`config.mk`:
```
export PLATFORM = ihp-sg13g2
export DESIGN_NAME = srn_universal_shift
export DESIGN_NICKNAME = d
export VERILOG_FILES = /design/src/rtl/srn_universal_shift.sv
export SDC_FILE = /design/constraint.sdc
export NUM_CORES = 1
export LEC_CHECK = 0
export ABC_AREA = 1
export CORE_AREA = 20 20 83 86
export DETAILED_ROUTE_END_ITERATION = 12
export DIE_AREA = 0 0 103 106
export DONT_BUFFER_PORTS = 1
export PLACE_DENSITY = 0.58
export RECOVER_POWER = 50
export SYNTH_ARGS = -nofsm -noshare
export SYNTH_HDL_FRONTEND = slang
export SYNTH_SLANG_ARGS = --single-unit
export TNS_END_PERCENT = 30
```
`constraint.sdc`:
```
create_clock -name CLK -period 1.8 [get_ports CLK]
set_clock_uncertainty 0.1 [all_clocks]
set_input_delay 0.09 -clock CLK [delete_from_list [all_inputs] [get_ports CLK]]
set_output_delay 0.09 -clock CLK [all_outputs]
set_load 0.01 [all_outputs]
```
`src/rtl/srn_universal_shift.sv`:
```
// ---------------------------------------------------------------------------
// srn_universal_shift
// Parametrised universal shift register. It can hold, shift left, shift right
// or parallel-load the word, and it drives a serial output at each end.
// A saturating counter tracks the shifts made since the last load or reset.
// FULL is a level that decodes a completed word. DONE is a one-cycle pulse
// raised on the shift that completes the word.
//
// Optional feature: define SRN_ROTATE_EN to make ROT turn both shift modes
// into rotates. When SRN_ROTATE_EN is undefined, ROT is ignored and no
// rotate logic is built.
// ---------------------------------------------------------------------------
module srn_universal_shift #(
    parameter int               WIDTH = 8,
    parameter logic [WIDTH-1:0] INIT  = {WIDTH{1'b0}}
) (
    input  logic                       CLK,
    input  logic                       R,
    input  logic                       CE,
    input  logic [1:0]                 MODE,
    input  logic                       SLI,
    input  logic                       SRI,
    input  logic                       ROT,
    input  logic [WIDTH-1:0]           D,
    output logic [WIDTH-1:0]           Q,
    output logic                       SLO,
    output logic                       SRO,
    output logic [$clog2(WIDTH+1)-1:0] CNT,
    output logic                       FULL,
    output logic                       DONE
);

    localparam int CW = $clog2(WIDTH + 1);

    // The counter saturates at CNT_FULL. CNT_LAST is the count just before a
    // word completes, which is the only count from which DONE can fire.
    localparam logic [CW-1:0] CNT_FULL = CW'(WIDTH);
    localparam logic [CW-1:0] CNT_LAST = CW'(WIDTH - 1);

    typedef enum logic [1:0] {
        MODE_HOLD  = 2'b00,
        MODE_LEFT  = 2'b01,
        MODE_RIGHT = 2'b10,
        MODE_LOAD  = 2'b11
    } mode_t;

    mode_t           mode;
    logic            left_in;
    logic            right_in;
    logic [CW-1:0]   cnt_inc;
    logic [WIDTH-1:0] q_next;
    logic [CW-1:0]   cnt_next;
    logic            done_next;

    assign mode = mode_t'(MODE);

`ifdef SRN_ROTATE_EN
    // Select the bit that enters the vacated end. With ROT set, each shift
    // mode feeds back the bit that leaves the opposite end, so the shift
    // becomes a rotate.
    always_comb begin
        left_in  = ROT ? Q[WIDTH-1] : SLI;
        right_in = ROT ? Q[0]       : SRI;
    end
`else
    // Rotation is compiled out, so the serial inputs always fill the vacated
    // end. ROT is still a port and is tied off here.
    logic unused_rot;
    assign unused_rot = ROT;
    assign left_in    = SLI;
    assign right_in   = SRI;
`endif

    // Increment the shift count, holding it once a whole word has gone by.
    // Further shifts past that point never wrap the counter.
    assign cnt_inc = (CNT == CNT_FULL) ? CNT_FULL : CNT + CW'(1);

    // Compute the next register state. Hold is the default for every field.
    // DONE is raised only by the shift that takes the counter from the last
    // partial count to full. Hold, load and a low CE all leave DONE low.
    always_comb begin
        q_next    = Q;
        cnt_next  = CNT;
        done_next = 1'b0;
        if (CE) begin
            case (mode)
                MODE_LEFT: begin
                    q_next    = {Q[WIDTH-2:0], left_in};
                    cnt_next  = cnt_inc;
                    done_next = (CNT == CNT_LAST);
                end
                MODE_RIGHT: begin
                    q_next    = {right_in, Q[WIDTH-1:1]};
                    cnt_next  = cnt_inc;
                    done_next = (CNT == CNT_LAST);
                end
                MODE_LOAD: begin
                    q_next   = D;
                    cnt_next = '0;
                end
                default: begin
                    q_next = Q;
                end
            endcase
        end
    end

    // Register the state. A synchronous reset beats CE and MODE, and it
    // throws away any partly shifted word.
    always_ff @(posedge CLK) begin
        if (R) begin
            Q    <= INIT;
            CNT  <= '0;
            DONE <= 1'b0;
        end else begin
            Q    <= q_next;
            CNT  <= cnt_next;
            DONE <= done_next;
        end
    end

    assign SLO  = Q[WIDTH-1];
    assign SRO  = Q[0];
    assign FULL = (CNT == CNT_FULL);

endmodule

```
# After elaboration in Yosys (flattened, before gate mapping)
# Index checks and enable logic that the tools add are counted.
[totals] elab_cells=20 out_inout_bits=16 reg_bits=13 inputBits=16
[classes] bitwise_logic=2 mux=3 eq_ne=5 reduce_logical=6 n_addsub=1
[ops] operator="$pmux 8 s3" count=1
[ops] operator="$pmux 4 s2" count=1
[ops] operator="$add 4x1->4 const B" count=1
[ops] operator="$eq 2x2->1 const B" count=2
[ops] operator="$eq 4x3->1 const B" count=1
[ops] operator="$eq 4x4->1 const B" count=1
[ops] operator="$mux 4" count=1
[ops] operator="$reduce_and 2->1" count=2
[ops] operator="$reduce_bool 3->1" count=1
[ops] operator="$reduce_or 3->1" count=1
[ops] operator="$eq 2x1->1 const B" count=1
[ops] operator="$not 1->1" count=2
[ops] operator="$reduce_bool 2->1" count=1
[ops] operator="$reduce_or 2->1" count=1

# Logic depth before layout (Yosys ltp)
# Gate-level depths: netlist (run 1).
[logic_depth] depth_word=4 ltp_mapped=5 depth_no_buf=5

# Least setup slack after synthesis (run 1)
# Ideal clock, no wire load.
[synth_timing] kind="reg2reg" start="register CNT[1]" end="register CNT[3]" t_required_ps=1575 n_path_buf=0 arrival_ps=584 path_stages_with_launch=5 synth_period_minus_slack_ps=808 setup_slack_ps=992 setup_time_ps=125 path_cell_list="dfrbpq_1 nand2_1 nor2_1 nand4_1 a21oi_1"
[synth_between] elab_chain_len=3 word_cells_on_any_way=4 cone_classes="1 x add/sub; 1 x eq/ne; 2 x mux"
[synth_lines] item="start, declared" line_no="28" text="output logic [$clog2(WIDTH+1)-1:0] CNT,"
[synth_lines] item="start signal, assigned" line_no="117" text="CNT <= cnt_next;"
[synth_lines] item="$add 4x1->4 or $eq 4x4->1 (tied branches)" line_no="76" text="assign cnt_inc = (CNT == CNT_FULL) ? CNT_FULL : CNT + CW'(1);"
[synth_lines] item="$mux 4 *" line_no="76"
[synth_lines] item="$pmux 4 s2 *" line_no="86" text="case (mode)"
# Mark *: on every way between the ends. The rest lies on a longest branch, timed or not.
# A chain may end at the register's enable or synchronous reset.

==> results.toml, run 1 <==
[outcome]
status = "completed"

[critical_path]
r2r_slack_ns = 0.51
end_kind = "flip-flop"
reg2reg_to = "CNT[3]$_SDFFE_PP0P_"
timing.rr.start = "CNT[1]$_SDFFE_PP0P_"
cp.required_ns = 1.76
crit_path_start_kind = "input port"
arrival_ns = 1.28
worstPathMaxFanout = 6
path_class = "input port to flip-flop"
startpoint = "R"
reg2regPathDepth = 5

[finish]
mostFrequentLayoutCells = "a21oi_1, dfrbpq_1, tiehi, dlygate4sd3_1, inv_1"
drive_above_1_share_pct = 3.33
fillers = 235
nets = 137
final_common_cell = "a21oi_1"
postLayoutCellArea_sq_um = 1620
fin_cells = 120
diodes = 0
synthToLayoutAreaGrowth_pct = 26.3

[floorplanning]
fp.dieW_um = 103
start_util_pct = 33.9
num_rows = 16
die_area_sq_um = 10900
core_area_sq_um = 3770
num_tap_cells = 0
fp.dieH_um = 106
ios = 32

[drt]
drt_iter0_markers = 47
firstDrtPassIters = 4
wire_per_inst_um = 23.6
route.detailed.drc = 0
ant_nets = 0
routed_wl_um = 2830
via_per_inst = 5.67
num_vias = 680

[power_and_ir_drop]
power_density_nw_per_um2 = 358
internal_power_mw = 0.470
finalPower_mw = 0.579
leakage_nw = 143
power_frac_clock_pct = 16.7
swShare_pct = 18.8
p_sw_mw = 0.109
peakVddDrop_uv = 1780
pwr-share-seq_pct = 72.6
p_comb_share_pct = 10.7

[clocking]
cts_setup_buffers = 0
clockBufferDepth = 2
clock_sinks = 13
numCtsBuffers = 3
root_buffer = "buf_2"
clock_latency_ns = 0.18
htreeDepth = 1
cts_tree = "built"
clk_pin_slew_worst_paths_ns = 0.08

[worst_hold_path]
min_to = "Q[6]$_SDFFE_PP0P_"
min_path_cells = 3
worstHoldStart = "MODE[0]"
hp-class = "input port to flip-flop"

[timing]
maxSlewViolCount = 0
hold_viol_final = 0
period_needed_ns = 1.32
fin_crit_sh_pct = 73.3
drv_fanout = 0
max_slew.worst_pin.slew_ns = 0.273
setup_viol = 0
max_slew_margin_pct = 89.1
fmax_mhz = 758
tns_ns = 0
rsz0062_at_grt = "no"
whs_ns = 0.0337

[placement]
dpl-instance-area_sq_um = 1370
place_hpwl_um = 2220
port_buffers = 0
dp.cells = 103
gp_congestion = 0.511

[logic_synthesis]
yosys.area.top_type = "dfrbpq_1"
netlist_area_sq_um = 1280
synth.avg_cell_area_sq_um = 14.2
synth_cells = 90
synthTopCellsByArea = "dfrbpq_1, a21oi_1, o21ai_1"
synth_cell_types = 15
ys_warn_count = 1
yosysSeqAreaShare_pct = 49.7
synth_seq_cells = 13
synth_top_area_share_pct = 49.7

[global_route]
grt_max_degree = 9
track_usage_pct = 3.82
grt_pass1_vias = 718
grt_remaining_overflow = 0
antenna_found_initial = 0
grt_first_pass_wirelength_um = 4480

[job]
cap_violations = 0
flip-flops by register name, summed over array words and instances, names as in the netlist:
signal	count
Q	8
CNT	4
DONE	1
worst max-delay path by stage:
| stage | cells after the start | slack (ns) | endpoint |
|---|---|---|---|
| global placement | 5 | 0.86 | Q[1]$_SDFFE_PP0P_ |
| floorplan | 4 | 0.99 | CNT[3]$_SDFFE_PP0P_ |
| CTS | 6 | 0.49 | Q[7]$_SDFFE_PP0P_ |
| detailed placement | 4 | 0.86 | Q[5]$_SDFFE_PP0P_ |
| finish | 6 | 0.48 | Q[7]$_SDFFE_PP0P_ |
| global route | 5 | 0.39 | CNT[3]$_SDFFE_PP0P_ |
cell usage after synthesis:
cell type / count
nand4_1: 3
inv_1: 11
inv_2: 1
o21ai_1: 11
nor2b_1: 3
dfrbpq_1: 13
xor2_1: 1
buf_2: 1
a21oi_1: 17
buf_1: 2
nand3_1: 2
nor2_1: 8
nand2_1: 9
tiehi: 1
a22oi_1: 7
metrics by stage:
step                      utilization [%]  setup slack (ns)
final                                42.9             0.481
after global routing                 42.9             0.388
after CTS                            42.9             0.490
after detailed placement             36.4             0.860
after global placement               36.4             0.862
after floorplan                         -             0.992
routing by layer:
layer | share of wire [%] | wire length (um) | global-route usage, % | vias to the layer above
Metal5 | 0 | 0 | 0 | -
Metal4 | 0.25 | 7 | 0 | 0
Metal3 | 48 | 1370 | 6.58 | 2
Metal2 | 51 | 1450 | 9.06 | 309
Metal1 | - | - | - | 369
cell type report:
cell class / count / area (sq um) / area share, %
flip-flops and latches: 13 / 637 / 39.3
multi-input cells: 61 / 546 / 33.7
repair buffers: 17 / 241 / 14.9
tie cells: 13 / 94.3 / 5.83
inverters: 12 / 67.1 / 4.15
clock buffers: 3 / 27.2 / 1.68
clock inverters: 1 / 5.44 / 0.336
what timing repair did:
| action | CTS | global route |
|---|---|---|
| gates resized for setup | 0 | 0 |
| hold buffers | 13 | 0 |
| hold endpoints to repair | 13 | 0 |
power by group through the flow:
stage / combinational, mW / clock [mW] / sequential [mW]
4_1_cts: 0.0610 / 0.104 / 0.421
5_1_grt: 0.0695 / 0.112 / 0.422
3_5_place_dp: 0.0427 / 0 / 0.431
2_1_floorplan: 0.0361 / 0 / 0.424
6_report: 0.0618 / 0.0967 / 0.421
3_3_place_gp: 0.0418 / 0 / 0.430
logic make-up after synthesis:
kind of cell | Yosys count | synth area share (%)
AOI/OAI and AO/OA | 35 | 25.8
and+or+nand+nor | 25 | 15.7
buffers and inverters | 15 | 7.08
DFF | 13 | 49.7
xor gates and xnor gates | 1 | 1.13
other | 1 | 0.567
worst max-delay path, stage by stage:
cell and delay [ns]:
dlygate4sd3_1 0.40, inv_1 0.11, buf_1 0.18, o21ai_1 0.07, a21oi_1 0.07, dlygate4sd3_1 0.37
Power figures use the tool's default switching activity.
==> run 2: changes to the inputs <==
--- a/config.mk
+++ b/config.mk
@@ -5,12 +5,12 @@
 export SDC_FILE = /design/constraint.sdc
 export NUM_CORES = 1
 export LEC_CHECK = 0
-export ABC_AREA = 1
+export ABC_AREA = 0
 export CORE_AREA = 20 20 83 86
 export DETAILED_ROUTE_END_ITERATION = 12
 export DIE_AREA = 0 0 103 106
 export DONT_BUFFER_PORTS = 1
-export PLACE_DENSITY = 0.58
+export PLACE_DENSITY = 0.63
 export RECOVER_POWER = 50
 export SYNTH_ARGS = -nofsm -noshare
 export SYNTH_HDL_FRONTEND = slang
==> constraint.sdc (replaced) <==
create_clock -name CLK -period 1.4 [get_ports CLK]
set_clock_uncertainty 0.1 [all_clocks]
set_input_delay 0.07 -clock CLK [delete_from_list [all_inputs] [get_ports CLK]]
set_output_delay 0.07 -clock CLK [all_outputs]
set_load 0.01 [all_outputs]
==> results.toml, run 2 <==
[placement]
port_buffers = 0
place_ws_ns = 0.405
gp_congestion = 0.486
place_hpwl_um = 2170
dp.cells = 97

[power_and_ir_drop]
leakage_nw = 140
peakVddDrop_uv = 2900
power_density_nw_per_um2 = 462

[finish]
reg_top3 = "Q (8), CNT (4), DONE (1)"
synthToLayoutAreaGrowth_pct = 8.31
multi_input_area_sq_um = 702
diodes = 0
largest_reg_flops = 8
fillers = 244
regArea_sq_um = 637
mostFrequentLayoutCells = "nor2_1, dfrbpq_1, tiehi"
largest_register = "Q"
final_common_cell = "nor2_1"
final_util_pct = 42.6
nets = 127
fin_cells = 110
drive_above_1_share_pct = 2.73

[drt]
wire_per_inst_um = 25.8
route.detailed.drc = 0
drt_iter0_markers = 44
via_per_inst = 5.74
routed_wl_um = 2840
ant_nets = 0
firstDrtPassIters = 4
num_vias = 631

[timing]
max_slew.worst_pin.slew_ns = 0.316
setup_ws_ns = 0.199
rsz0062_at_grt = "no"
period_needed_ns = 1.20
drv_fanout = 0
hold_viol_final = 0
setup_viol = 0
tns_ns = 0
fin_crit_sh_pct = 85.8
max_slew_margin_pct = 87.4
maxSlewViolCount = 0
fmax_mhz = 832

[global_route]
grt_use_metal4_pct = 0
busiest_layer = "Metal2"
grt_first_pass_wirelength_um = 4460
track_usage_pct = 3.87
grt_max_degree = 16
grt_pass1_vias = 654
use_metal2_pct = 10.2
grt_remaining_overflow = 0
antenna_found_initial = 0
grtUsagemetal3_pct = 5.92

[floorplanning]
fp.dieH_um = 106
ios = 32
die_area_sq_um = 10900
num_tap_cells = 0
num_rows = 16
core_area_sq_um = 3770
start_util_pct = 39.3
fp.dieW_um = 103

[critical_path]
timing.rr.start = "CNT[0]$_SDFFE_PP0P_"
r2r_slack_ns = 0.20
startpoint = "CNT[0]$_SDFFE_PP0P_"
cp.required_ns = 1.36
endpoint = "CNT[1]$_SDFFE_PP0P_"
reg2reg_to = "CNT[1]$_SDFFE_PP0P_"
reg2regPathDepth = 4
arrival_ns = 1.16
path_class = "flip-flop to flip-flop"
crit_path_start_kind = "flip-flop"
worstPathMaxFanout = 7
end_kind = "flip-flop"

[clocking]
cts_tree = "built"
cts_resized = 0
clock_latency_ns = 0.17
clockBufferDepth = 2
root_buffer = "buf_2"
clk_pin_slew_worst_paths_ns = 0.08
htreeDepth = 1
clock_sinks = 13
cts_setup_buffers = 0
numCtsBuffers = 3
hold_buffers = 7

[logic_synthesis]
synth_cells = 93
synth.avg_cell_area_sq_um = 16.0
synth_cell_types = 21
yosys-top-cells-count = "nor2_1, dfrbpq_1, nor4_1"
netlist_area_sq_um = 1480
ys_warn_count = 1
synth-main-ff-cell = "dfrbpq_1"
synth_top_area_share_pct = 42.9
synthTopCellsByArea = "dfrbpq_1, mux2_1, nor2_1"
yosysMostFrequentCell = "nor2_1"
synth_seq_cells = 13
yosys.area.top_type = "dfrbpq_1"
yosysSeqAreaShare_pct = 42.9

[outcome]
status = "completed"

[worst_hold_path]
hp-class = "input port to flip-flop"

[job]
cap_violations = 0
==> run 2: per-stage QoR <==
stage / hold slack, ns / power [mW] / instance area (sq um)
after floorplan: 0.0956 / 0.623 / 1570
after global placement: 0.0382 / 0.613 / 1450
after detailed placement: 0.0395 / 0.615 / 1450
after CTS: 0.00236 / 0.751 / 1590
after global routing: 0.00759 / 0.776 / 1610
final: 0.00446 / 0.743 / 1610
==> run 2: critical path, cell delays in order (launching register included) <==
cell	delay, ns
dfrbpq_1	0.28
nand2_1	0.12
o21ai_1	0.11
a221oi_1	0.08
dlygate4sd3_1	0.40
==> run 2: cell families after synthesis <==
family / count (synthesis) / synth area share [%]
mux: 8 / 9.78
buf+inv: 10 / 9.29
xor+xnor: 1 / 0.978
compound gates: 9 / 5.87
simple gates: 51 / 30.7
other cells: 1 / 0.489
flops: 13 / 42.9
==> run 2: layout make-up <==
type,count,share of cell area (%)
Multi-Input combinational cell,69,43.7
Sequential cell,13,39.6
Timing Repair Buffer,10,8.47
Tie cell,13,5.87
Clock buffer,3,1.69
Clock inverter,1,0.339
Inverter,1,0.339
==> run 2: worst min path at each step <==
stage                     startpoint             endpoint  slack, ns  cells after the start
after floorplan                  SLI    Q[0]$_SDFFE_PP0P_        0.1                      2
after global placement             R  CNT[1]$_SDFFE_PP0P_       0.04                      1
after detailed placement           R  CNT[1]$_SDFFE_PP0P_       0.04                      1
after CTS                         CE    Q[4]$_SDFFE_PP0P_      0.002                      3
after global routing            D[4]    Q[4]$_SDFFE_PP0P_      0.008                      3
final                        MODE[0]    Q[4]$_SDFFE_PP0P_      0.004                      3
==> run 2: where the power goes <==
group          switching, mW  internal [mW]
Combinational         0.0323         0.0451
Sequential            0.0214          0.522
Clock                 0.0763         0.0453
==> run 2: routing by layer <==
metal   up-vias  routed length (um)
Metal1      349                   -
Metal2      270                1560
Metal3       12                1230
Metal4        0                  45
Metal5        -                   0
==> run 3: changes to the inputs <==
--- a/config.mk
+++ b/config.mk
@@ -6,9 +6,9 @@
 export NUM_CORES = 1
 export LEC_CHECK = 0
 export ABC_AREA = 0
-export CORE_AREA = 20 20 83 86
+export CORE_AREA = 18 18 81 84
 export DETAILED_ROUTE_END_ITERATION = 12
-export DIE_AREA = 0 0 103 106
+export DIE_AREA = 0 0 99 102
 export DONT_BUFFER_PORTS = 1
 export PLACE_DENSITY = 0.63
 export RECOVER_POWER = 50
==> constraint.sdc (replaced) <==
create_clock -name CLK -period 1.3 [get_ports CLK]
set_clock_uncertainty 0.1 [all_clocks]
set_input_delay 0.065 -clock CLK [delete_from_list [all_inputs] [get_ports CLK]]
set_output_delay 0.065 -clock CLK [all_outputs]
set_load 0.01 [all_outputs]
==> results.toml, run 3 (synthesis gave the netlist of run 2 again) <==
[timing]
drv_fanout = 0
rsz0062_at_grt = "no"
period_needed_ns = 1.20
hold_viol_final = 0
max_slew_margin_pct = 89.7
tns_ns = 0
maxSlewViolCount = 0
fmax_mhz = 831
setup_ws_ns = 0.0973
fin_crit_sh_pct = 92.5
setup_viol = 0
max_slew.worst_pin.slew_ns = 0.259

[power_and_ir_drop]
power_density_nw_per_um2 = 481
p_sw_mw = 0.147
p_comb_share_pct = 11.5
swShare_pct = 18.1
peakVddDrop_uv = 2540
leakage_nw = 152
power_frac_clock_pct = 16.7
internal_power_mw = 0.669
pwr-share-seq_pct = 71.8

[floorplanning]
ios = 32
core_area_sq_um = 4010
num_rows = 17
fp.dieH_um = 102
num_tap_cells = 0
fp.dieW_um = 99
die_area_sq_um = 10100
start_util_pct = 37.0

[critical_path]
path_class = "input port to flip-flop"
reg2reg_to = "CNT[1]$_SDFFE_PP0P_"
reg2regPathDepth = 4
r2r_slack_ns = 0.1
cp.required_ns = 1.27
end_kind = "flip-flop"
crit_path_start_kind = "input port"
arrival_ns = 1.17
worstPathMaxFanout = 8
timing.rr.start = "CNT[1]$_SDFFE_PP0P_"

[clocking]
clockBufferDepth = 2
clock_sinks = 13
cts_setup_buffers = 0
cts_tree = "built"
root_buffer = "buf_2"
htreeDepth = 1
clk_pin_slew_worst_paths_ns = 0.08
numCtsBuffers = 3
clock_latency_ns = 0.18

[global_route]
grt_pass1_vias = 667
track_usage_pct = 4.27
grt_remaining_overflow = 0
grt_max_degree = 16
antenna_found_initial = 0
grt_first_pass_wirelength_um = 4640

[drt]
via_per_inst = 5.75
ant_nets = 0
firstDrtPassIters = 4
wire_per_inst_um = 24.9
route.detailed.drc = 0
drt_iter0_markers = 40
num_vias = 667
routed_wl_um = 2890

[finish]
diodes = 0
final_common_cell = "nor2_1"
reg_top3 = "Q (8), CNT (4), DONE (1)"
largest_reg_flops = 8
largest_register = "Q"
drive_above_1_share_pct = 3.45
synthToLayoutAreaGrowth_pct = 14.4
mostFrequentLayoutCells = "nor2_1, tiehi, dfrbpq_1, dlygate4sd3_1, nor4_1"
nets = 133

[outcome]
status = "completed"

[worst_hold_path]
min_to = "Q[4]$_SDFFE_PP0P_"
worstHoldStart = "D[4]"
hp-class = "input port to flip-flop"
min_path_cells = 3

[placement]
place_hpwl_um = 2110
gp_congestion = 0.500
port_buffers = 0
place_ws_ns = 0.411

[job]
cap_violations = 0
## run 3: repair_timing
item,CTS,global route
resized for setup,0,1
endpoints found under the hold margin,13,1
hold buffers,11,1
setup endpoints to repair,0,1
## run 3: per-layer routing
metal	up-vias	track usage, %	wire [um]
Metal2	301	11.8	1720
Metal1	360	-	-
Metal4	0	0	12
Metal3	6	5.91	1160
Metal5	-	0	0
## run 3: cell type report
type | count | area [sq um]
repair buffers | 16 | 225
flip-flops and latches | 13 | 639
fillers | 248 | 2310
clock buffers | 3 | 27.2
clock inverters | 1 | 5.44
tie cells | 13 | 94.3
inverters | 1 | 5.44
multi-input cells | 69 | 702
## run 3: power groups by stage
stage               combinational [mW]  sequential, mW  clock [mW]
detailed placement              0.0651           0.599           0
global route                     0.103           0.588       0.161
CTS                             0.0903           0.586       0.143
floorplan                       0.0812           0.589           0
finish                          0.0940           0.586       0.136
global placement                0.0633           0.598           0
## run 3: metrics by stage
step | power, mW | hold WS (ns) | std cells | util (%) | cell area [sq um]
finish | 0.817 | 0.0104 | 116 | 42.4 | 1700
global route | 0.853 | 0.00274 | 116 | 42.4 | 1700
CTS | 0.820 | 0.000540 | 113 | 41.5 | 1670
detailed placement | 0.664 | 0.0307 | 98 | 36.2 | 1450
global placement | 0.662 | 0.0324 | 98 | 36.2 | 1450
floorplan | 0.671 | 0.0906 | 105 | - | 1570
## run 3: how the worst max path moves through the flow
stage,start,endpoint,slack [ns],cells past startpoint
3_5_place_dp,CNT[0]$_SDFFE_PP0P_,CNT[3]$_SDFFE_PP0P_,0.41,3
6_report,R,Q[0]$_SDFFE_PP0P_,0.1,4
4_1_cts,CNT[0]$_SDFFE_PP0P_,CNT[1]$_SDFFE_PP0P_,0.05,4
3_3_place_gp,CNT[0]$_SDFFE_PP0P_,CNT[3]$_SDFFE_PP0P_,0.44,3
5_1_grt,CNT[1]$_SDFFE_PP0P_,CNT[1]$_SDFFE_PP0P_,0.02,4
2_1_floorplan,MODE[1],Q[1]$_SDFFE_PP0P_,0.48,5
## run 3: worst max-delay path: stages
cell and delay [ns]:
dlygate4sd3_1 0.38, buf_1 0.17, nor4_1 0.17, dlygate4sd3_1 0.39
